<file path="src/rtl/serial_word_loader_pkg.sv">
// Shared definitions for the serial word loader and the load-enabled register it feeds.
package serial_word_loader_pkg;

   localparam int WORD_W = 4;

   // 2'd3 is never entered and is treated as IDLE by the decoder
   typedef enum logic [1:0] {
      ST_IDLE = 2'd0,
      ST_DATA = 2'd1,
      ST_STOP = 2'd2
   } state_t;

endpackage

</file>
<file path="src/rtl/serial_word_loader.sv">
// Purpose: deserialises start/WIDTH data (LSB first)/stop frames into a word for the downstream register.
// Latency: d and load update on the stop-bit sampling edge; frame_err pulses on that same edge.
// Backpressure: none; bit_en paces the line and any gap length between bits is held indefinitely.
module serial_word_loader
   import serial_word_loader_pkg::*;
#(
   parameter int WIDTH = WORD_W,
   parameter int CNT_W = 2
) (
   input  logic             clk,
   input  logic             rst_n,
   input  logic             bit_en,
   input  logic             rx,
   input  logic             clear,
   output logic [WIDTH-1:0] d,
   output logic             load,
   output logic             frame_err,
   output logic             busy
);

   state_t             state;
   state_t             state_nxt;
   logic [CNT_W-1:0]   cnt;
   logic [WIDTH-1:0]   sreg;
   logic               in_idle;
   logic               in_data;
   logic               in_stop;
   logic               load_nxt;
   logic               err_nxt;

   assign in_data = (state == ST_DATA);
   assign in_stop = (state == ST_STOP);
   assign in_idle = !in_data && !in_stop;
   assign busy    = !in_idle;

   always_ff @(posedge clk or negedge rst_n) begin
      if (!rst_n) begin
         state <= ST_IDLE;
      end else begin
         state <= state_nxt;
      end
   end

   always_comb begin
      state_nxt = state;
      load_nxt  = 1'b0;
      err_nxt   = 1'b0;
      if (clear) begin
         state_nxt = ST_IDLE;
      end else if (bit_en) begin
         case (state)
            ST_DATA: begin
               if (cnt == CNT_W'(WIDTH - 1)) begin
                  state_nxt = ST_STOP;
               end
            end
            // stop edge never doubles as a start edge
            ST_STOP: begin
               state_nxt = ST_IDLE;
               load_nxt  = rx;
               err_nxt   = !rx;
            end
            default: begin
               state_nxt = rx ? ST_IDLE : ST_DATA;
            end
         endcase
      end
   end

   always_ff @(posedge clk or negedge rst_n) begin
      if (!rst_n) begin
         cnt       <= '0;
         sreg      <= '0;
         d         <= '0;
         load      <= 1'b0;
         frame_err <= 1'b0;
      end else begin
         load      <= load_nxt;
         frame_err <= err_nxt;
         if (load_nxt) begin
            d <= sreg;
         end
         if (clear) begin
            cnt <= '0;
         end else if (bit_en) begin
            if (in_idle && !rx) begin
               cnt <= '0;
            end else if (in_data) begin
               sreg[cnt] <= rx;
               cnt       <= cnt + CNT_W'(1);
            end
         end
      end
   end

endmodule
</file>
<file path="config.mk">
export PLATFORM = asap7
export DESIGN_NAME = serial_word_loader
export DESIGN_NICKNAME = d
export VERILOG_FILES = /design/src/rtl/serial_word_loader_pkg.sv /design/src/rtl/serial_word_loader.sv
export SDC_FILE = /design/constraint.sdc
export NUM_CORES = 1
export LEC_CHECK = 0
export ABC_AREA = 1
export BUFFER_PORTS_ARGS = -buffer_cell BUFx2_ASAP7_75t_R
export CORE_MARGIN = 2
export CORE_UTILIZATION = 60
export CORNER = BC
export CTS_CLUSTER_SIZE = 25
export DETAILED_ROUTE_END_ITERATION = 8
export GPL_TIMING_DRIVEN = 1
export HOLD_SLACK_MARGIN = 10.0
export PLACE_DENSITY_LB_ADDON = 0.08
export SLEW_MARGIN = 40
export SYNTH_ARGS = -nofsm -noshare
export SYNTH_HDL_FRONTEND = slang
export SYNTH_SLANG_ARGS = --single-unit
</file>
<file path="constraint.sdc">
# times in ps, capacitances in fF
create_clock -name clk -period 348 [get_ports clk]
set_clock_uncertainty 5 [all_clocks]
set_input_delay 34.8 -clock clk [delete_from_list [all_inputs] [get_ports clk]]
set_output_delay 34.8 -clock clk [all_outputs]
set_load 1 [all_outputs]
</file>
== After elaboration in Yosys (flattened, before gate mapping) ==
Index checks and enable logic that the tools add are counted.

* Add/subtract/negate cells: 1
* Magnitude comparators: 2
* Equality and inequality tests: 4
* Mux-type cells: 18
* Bitwise gates (word level): 2
* Reduce and logical (&&, ||, !) cells: 12

{| class="wikitable"
|+ Operator list
! operator !! number
|-
| 2-to-1 mux 2 bit || 7
|-
| 2-to-1 mux 1 bit || 8
|-
| bitwise mux 4 bit || 1
|-
| == test 2 bit (second input constant) || 2
|-
| logical NOT 1 bit || 4
|-
| case mux 2 bit (2 select lines) || 1
|-
| AND reduction 2 bit || 2
|-
| AND reduction 4 bit || 1
|-
| logical AND 1 bit || 3
|-
| < comparator 2 x 3 -> 1 bit (second input constant) || 1
|-
| != test 3 x 2 -> 1 bit (second input constant) || 1
|-
| nonzero test 3 bit || 1
|-
| adder 2 x 1 -> 2 bit (second input constant) || 1
|-
| demux 1 bit (select 2 bit) || 1
|-
| == test 2 x 1 -> 1 bit (second input constant) || 1
|-
| greater-or-equal comparator 2 x 1 -> 1 bit (second input constant) || 1
|-
| inverter 1 bit || 2
|-
| nonzero test 2 bit || 1
|}

* Register bits after elaboration: 14
* Input port bits: 5
* Output and inout port bits: 7

== Depth between registers and ports, before layout ==
Gate-level depths: netlist of run 1.

* Depth after elaboration: 7
* Gate-level depth with buffers: 7

== Worst setup path before layout of run 1 ==
OpenSTA, ideal clock, no wires.

* Kind: register to register
* Start point: register state[1]
* End point: register sreg[1]
* Setup time: 15.3 ps
* Data arrival time: 137.9 ps
* Required time: 327.7 ps
* Path slack: 189.9 ps
* Cell stages (with the launch flop): 8
* Cell sequence: DFFASRHQNx1 INVx2 NOR2x1 INVx2 NOR2x1 INVx2 NOR2x1 OAI21x1

* Longest elaborated chain between the ends: 6
* Elaborated cells on any way between the ends: 8
* Classes of those cells: eq/ne: 2; bitwise: 1; reduce/logical: 5

{| class="wikitable"
|+ RTL lines
! what !! line !! RTL
|-
| start: declaration || serial_word_loader.sv:21 || <nowiki>state_t state;</nowiki>
|-
| start signal: assignment || serial_word_loader.sv:40 || <nowiki>state <= state_nxt;</nowiki>
|-
| == test 2 x 1 -> 1 bit / == test 2 bit (equally long branches) || serial_word_loader.sv:31, serial_word_loader.sv:32 ||
|-
| logical NOT 1 bit || serial_word_loader.sv:33 || <nowiki>assign in_idle = !in_data && !in_stop;</nowiki>
|-
| logical AND 1 bit || serial_word_loader.sv:33 ||
|-
| logical AND 1 bit || serial_word_loader.sv:86 || <nowiki>if (in_idle && !rx) begin</nowiki>
|-
| inverter 1 bit (no source line) || - ||
|-
| AND reduction 4 bit (no source line) * || - ||
|-
| end signal: indexed assignment || serial_word_loader.sv:89 || <nowiki>sreg[cnt] <= rx;</nowiki>
|-
| end: declaration || serial_word_loader.sv:24 || <nowiki>logic [WIDTH-1:0] sreg;</nowiki>
|}

Every way passes the cells marked *; elsewhere a longest branch is shown, timed or not.
A chain may end at the register's enable or synchronous reset.

== Worst setup path after layout of run 1 ==
* Start point: register state[0]
* End point: output busy

* Longest elaborated chain between the ends: 4
* Elaborated cells on any way between the ends: 6
* Classes of those cells: eq/ne: 2; reduce/logical: 4

{| class="wikitable"
|+ RTL lines
! what !! line !! RTL
|-
| == test 2 x 1 -> 1 bit / == test 2 bit (equally long branches) || serial_word_loader.sv:31, serial_word_loader.sv:32 ||
|-
| logical NOT 1 bit || serial_word_loader.sv:33 ||
|-
| logical AND 1 bit * || serial_word_loader.sv:33 ||
|-
| logical NOT 1 bit * || serial_word_loader.sv:34 || <nowiki>assign busy = !in_idle;</nowiki>
|-
| end: declaration || serial_word_loader.sv:18 || <nowiki>output logic busy</nowiki>
|}

Marks and branches as above.

==> flow_summary_export.csv, run 1 <==
group,metric,value,unit
placement,dpl_worst_slack,179,ps
drt,wl_per_cell,1.31,µm
cts,clock-sinks,14,
sta,fmax,5.41,GHz
synthesis,synth_top_cell_area_share,45.3,%
sta,setup_ws,163,ps
hold_path,hold_path.class,"input port to async pin",
drt,postRouteAntennaNets,0,
synthesis,synth-async-reset-ratio,100,%
cts,insertion_delay,31,ps
synthesis,ys_warn_count,1,
cts,cts-root-buf,"BUFx2",
setup_path,rrSetupSlack,175,ps
synthesis,synth_area_leader_cell,"DFFASRHQNx1",
drt,drt_iter0_markers,50,
sta,finalSetupTns,0,ps
floorplanning,pin_count,12,
setup_path,reg2reg_depth,7,
setup_path,crit_path_cell_trace,"XOR2x2 > BUFx2",
placement,dpl.hpwl,159,µm
floorplanning,fp.dieH,8.42,µm
global_route,overflow,0,
power,seq_power_share,43.9,%
floorplanning,dieArea,70.9,µm²
cts,post-cts-setup-buffers,0,
global_route,grt_first_pass_wirelength,323,µm
drt,drt-pass1-iter-count,2,
floorplanning,start_util,67.0,%
synthesis,ys_seq_elements,14,
global_route,grt_pass1_vias,739,
placement,portBuffers,11,
synthesis,yosys-top-cells-count,"OAI21x1 (15), DFFASRHQNx1 (14), INVx1 (13), NAND2x1 (13), NOR2x1 (7)",
synthesis,yosysMostFrequentCell,"OAI21x1",
setup_path,r2r_start,"state[1]",
placement,gp_routability_congestion,0.502,
synthesis,synth_ff_type,"DFFASRHQNx1",
cts,tritoncts,"done",
power,p_int,83.4,µW
sta,worst_pin_slew,54.1,ps
setup_path,cp_max_fo,6,
setup_path,setup.worst_path.class,"flip-flop to output pin",
sta,min_period_over_period,53.1,%
global_route,grt_use_total,3.57,%
synthesis,ys_seq_area_share,45.3,%
power,p_per_area,8540,nW/µm²
synthesis,syn_inst,84,
outcome,status,"finished, final reports clean",
cts,clockBufferDepth,2,
floorplanning,core_area,17.5,µm²
synthesis,netlist_area,11.7,µm²
synthesis,netlist-cell-type-count,19,
power,switching_share,31.9,%
floorplanning,die_w,8.42,µm
power,power.share.clock,36.1,%
sta,hold_viol_final,0,
drt,vias_per_cell,5.41,
power,combinationalPowerShare,20.0,%
sta,finalSetupViolations,0,
cts,path_clk_slew,19,ps
drt,vias,773,
cts,cts_buffers,3,
sta,relSlewSlack,83.1,%
power,power.leakage,7.10,nW
power,ir_worst_vdd,0.00254,V
cells_and_area,area_growth,22.5,%
sta,min_period,185,ps
setup_path,crit_required,308,ps
drt,drc_errors,0,
cells_and_area,post_route_cells_drive_above_1_share,24.8,%
synthesis,synth_area_leaders,"DFFASRHQNx1 (45%), OAI21x1 (15%), NAND2x1 (9.7%), NOR2x1 (5.2%), INVx1 (4.9%)",
sta,maxSlewViolCount,0,
setup_path,end_kind,"output pin",
setup_path,rr_endpoint,"sreg[1]",
cells_and_area,nNetsFinal,119,
drt,drt_wl_total,188,µm
cts,ctsHtreeMaxLevel,1,
synthesis,syn_area_per_cell,0.140,µm²
setup_path,critPathLaunchType,"flip-flop",
cts,cts_hold_buf,2,
sta,rsz0062_at_grt,"false",
cts,cts_resized,0,
cells_and_area,diodes,0,
setup_path,slowest_stage,"DFFASRHQNx1",
setup_path,crit_arrival,145,ps
power,switchingPower,39.1,µW
run,drv_cap,0,
setup_path,path_buf_inv,1,
floorplanning,placementRows,15,
setup_path,slowest_delay,64,ps
setup_path,path_delay_family,"flip-flops",
global_route,grt_max_degree,15,
==> worst max path at each step <==
stage                  start  endpoint  slack, ps  depth (start not counted)
floorplan           state[1]   sreg[1]        190                          7
global placement    state[1]   sreg[0]        182                          7
detailed placement  state[1]   sreg[1]        179                          7
CTS                 state[0]      busy        162                          2
global route        state[0]      busy        158                          2
finish              state[0]      busy        163                          2
==> stage by stage <==
| stage | hold slack [ps] | area (µm²) | total power [mW] | utilization (%) | cells |
|---|---|---|---|---|---|
| finish | 11.9 | 14.4 | 0.123 | 82.1 | 143 |
| CTS | 12.1 | 14.4 | 0.123 | 82.1 | 143 |
| detailed placement | 33.2 | 13.8 | 0.0793 | 79.0 | 137 |
| floorplan | 12.9 | 12.3 | 0.0737 | - | 97 |
| global placement | 32.7 | 13.8 | 0.0789 | 79.0 | 137 |
| global route | 11.8 | 14.4 | 0.127 | 82.1 | 143 |
==> cell families after synthesis <==
group / share of synthesized area [%]
AO/OA/AOI/OAI: 17.4
buffers and inverters: 8.83
XOR/XNOR: 2.74
other: 0.373
flip-flops: 45.3
AND/OR/NAND/NOR: 25.4
==> registers in the layout (all words and copies together), names as in the netlist <==
name	cells
d	4
sreg	4
cnt	2
state	2
frame_err	1
load	1
==> routing by layer <==
| metal | global-route usage, % | share of wire, % | routed length (µm) | vias up |
|---|---|---|---|---|
| M1 | - | - | - | 304 |
| M7 | 0 | 0 | 0 | - |
| M2 | 7.57 | 36 | 68 | 413 |
| M5 | 1.08 | 3.7 | 7 | 0 |
| M4 | 1.42 | 9.0 | 17 | 11 |
| M6 | 0 | 0 | 0 | 0 |
| M3 | 7.26 | 51 | 95 | 45 |
==> cell type report <==
type	instances	area [µm²]
Tap cell	30	0.875
Inverter	18	0.889
Multi-Input combinational cell	50	5.34
Fill cell	86	3.13
Tie cell	14	0.612
Clock buffer	4	0.394
Sequential cell	14	5.31
Timing Repair Buffer	13	0.948
==> layout by cell type (no fill, tap or decap), drive strengths merged <==
cell / Yosys / routed
OR4: 5 / 5
NOR2: 8 / 8
OAI21: 15 / 15
NAND3: 1 / 1
DFFASRHQN: 14 / 14
BUF: 1 / 17
XNOR2: 1 / 1
OR2: 2 / 2
INV: 18 / 18
AO21: 2 / 2
XOR2: 1 / 1
AOI21: 1 / 1
TIEHI: 1 / 14
NAND2: 14 / 14
==> power by group through the flow <==
stage / clock, mW / combinational, mW / sequential, mW
finish: 0.0443 / 0.0245 / 0.0539
detailed placement: 0 / 0.0240 / 0.0552
global route: 0.0471 / 0.0258 / 0.0541
CTS: 0.0448 / 0.0246 / 0.0539
global placement: 0 / 0.0239 / 0.0550
floorplan: 0 / 0.0195 / 0.0542
No activity file was read; power rests on OpenSTA's default activity.
==> run 2, diff against run 1 <==
--- a/config.mk
+++ b/config.mk
@@ -8,7 +8,7 @@
 export ABC_AREA = 1
 export BUFFER_PORTS_ARGS = -buffer_cell BUFx2_ASAP7_75t_R
 export CORE_MARGIN = 2
-export CORE_UTILIZATION = 60
+export CORE_UTILIZATION = 56
 export CORNER = BC
 export CTS_CLUSTER_SIZE = 25
 export DETAILED_ROUTE_END_ITERATION = 8
==> constraint.sdc (replaced) <==
# times in ps, capacitances in fF
create_clock -name clk -period 187 [get_ports clk]
set_clock_uncertainty 5 [all_clocks]
set_input_delay 18.7 -clock clk [delete_from_list [all_inputs] [get_ports clk]]
set_output_delay 18.7 -clock clk [all_outputs]
set_load 1 [all_outputs]
==> flow_summary_export.csv, run 2 (synthesis results as in run 1) <==
group,metric,value,unit
drt,drc_errors,0,
cts,cts-root-buf,"BUFx2",
sta,relSlewSlack,85.6,%
cells_and_area,fill_cells,101,
sta,min_period,164,ps
placement,dp.cells,141,
power,p_int,158,µW
global_route,grt_first_pass_wirelength,339,µm
cells_and_area,layout_common_cells,"BUFx2 (21), OAI21x1 (15), DFFASRHQNx1 (14), TIEHIx1 (14)",
power,p_per_area,15500,nW/µm²
sta,hold_viol_final,0,
setup_path,cp_max_fo,5,
drt,postRouteAntennaNets,0,
power,switchingPower,74.0,µW
floorplanning,placementRows,16,
power,switching_share,31.9,%
placement,dpl-instance-area,14.1,µm²
global_route,grtUsagem4,1.08,%
cells_and_area,diodes,0,
placement,dpl.hpwl,164,µm
cells_and_area,reg_top3,"d (4), sreg (4)",
sta,min_period_over_period,87.8,%
cells_and_area,fin_cells,152,
cts,cts_hold_buf,7,
floorplanning,start_util,60.5,%
drt,vias,780,
run,drv_cap,0,
sta,rsz0062_at_grt,"false",
cts,clockBufferDepth,2,
sta,worst_pin_slew,46.1,ps
cells_and_area,final_common_cell,"BUFx2",
cts,path_clk_slew,19,ps
floorplanning,pin_count,12,
floorplanning,die_w,8.58,µm
cts,clock-sinks,14,
sta,finalSetupTns,0,ps
power,power.leakage,7.61,nW
placement,dpl_worst_slack,31.5,ps
cts,cts_resized,0,
setup_path,end_kind,"flip-flop",
global_route,grt_pass1_vias,762,
cts,tritoncts,"done",
power,finalPower,232,µW
sta,maxSlewViolCount,0,
outcome,status,"finished, final reports clean",
global_route,m2_usage,7.21,%
setup_path,setup.worst_path.class,"flip-flop to flip-flop",
sta,fmax,6.09,GHz
sta,setup_ws,22.8,ps
drt,drt_wl_total,203,µm
global_route,grt_use_total,3.59,%
cts,insertion_delay,31,ps
placement,portBuffers,11,
global_route,m3_usage,7.11,%
cts,ctsHtreeMaxLevel,1,
cells_and_area,multi_input_area,5.34,µm²
global_route,grt_max_degree,15,
power,power.share.clock,35.6,%
setup_path,crit_arrival,178,ps
floorplanning,core_area,19.4,µm²
drt,vias_per_cell,5.13,
global_route,grt.busiest_layer,"M2",
power,combinationalPowerShare,21.4,%
sta,finalSetupViolations,0,
cells_and_area,area_growth,27.6,%
hold_path,hold_path.class,"input port to flip-flop",
cts,cts_buffers,3,
cells_and_area,final_area,15.0,µm²
cells_and_area,post_route_cells_drive_above_1_share,29.2,%
placement,gp_routability_congestion,0.521,
setup_path,critPathLaunchType,"flip-flop",
drt,wl_per_cell,1.34,µm
cts,post-cts-setup-buffers,0,
cells_and_area,nNetsFinal,126,
drt,drt-pass1-iter-count,4,
power,seq_power_share,43.0,%
floorplanning,fp.dieH,8.58,µm
global_route,overflow,0,
floorplanning,dieArea,73.5,µm²
power,ir_worst_vdd,0.00483,V
cells_and_area,ff_latch_area,5.31,µm²
setup_path,crit_required,200,ps
drt,drt_iter0_markers,41,
-- run 2: power groups by stage --
stage | registers, mW | logic, mW | clock network [mW]
floorplan | 0.101 | 0.0363 | 0
global placement | 0.102 | 0.0458 | 0
detailed placement | 0.102 | 0.0464 | 0
CTS | 0.0997 | 0.0498 | 0.0836
global route | 0.100 | 0.0523 | 0.0876
finish | 0.0996 | 0.0497 | 0.0826
-- run 2: final timing paths --
kind                            startpoint        to  slack [ps]  cells after the start
min in group asynchronous            rst_n  state[0]          19                      4
worst min register to register        d[2]      d[2]          33                      1
max in group asynchronous            rst_n    cnt[0]         146                      4
worst min-delay path                bit_en    cnt[1]          13                      4
worst max register to register      cnt[0]  state[1]          23                      6
worst max-delay path                cnt[0]  state[1]          23                      6
-- run 2: layout make-up --
| cell class | count | area share, % |
|---|---|---|
| well taps | 32 | 6.24 |
| flip-flops and latches | 14 | 35.5 |
| inverters | 18 | 5.95 |
| repair buffers | 20 | 9.94 |
| clock buffers | 4 | 2.63 |
| tie cells | 14 | 4.09 |
| multi-input cells | 50 | 35.7 |
-- run 2: worst max-delay path: stages (launching register included) --
cell and delay, ps:
DFFASRHQNx1 59, INVx1 17, NAND2x1 21, NAND2x1 8, AO21x1 16, BUFx2 16
OAI21x1 9
-- run 2: metal layers --
layer  wire [µm]  vias up  share of wire [%]
M1             -      318                  -
M2            79      417                 39
M3           101       34                 50
M4            11       11                5.4
M5            10        0                4.9
M6             0        0                  0
M7             0        -                  0
-- run 2: stage by stage --
| stage | util [%] | hold slack, ps |
|---|---|---|
| after global placement | 72.6 | 18.1 |
| final | 77.3 | 12.9 |
| after global routing | 77.3 | 12.5 |
| after floorplan | - | -3.20 |
| after CTS | 77.3 | 12.5 |
| after detailed placement | 72.6 | 18.3 |
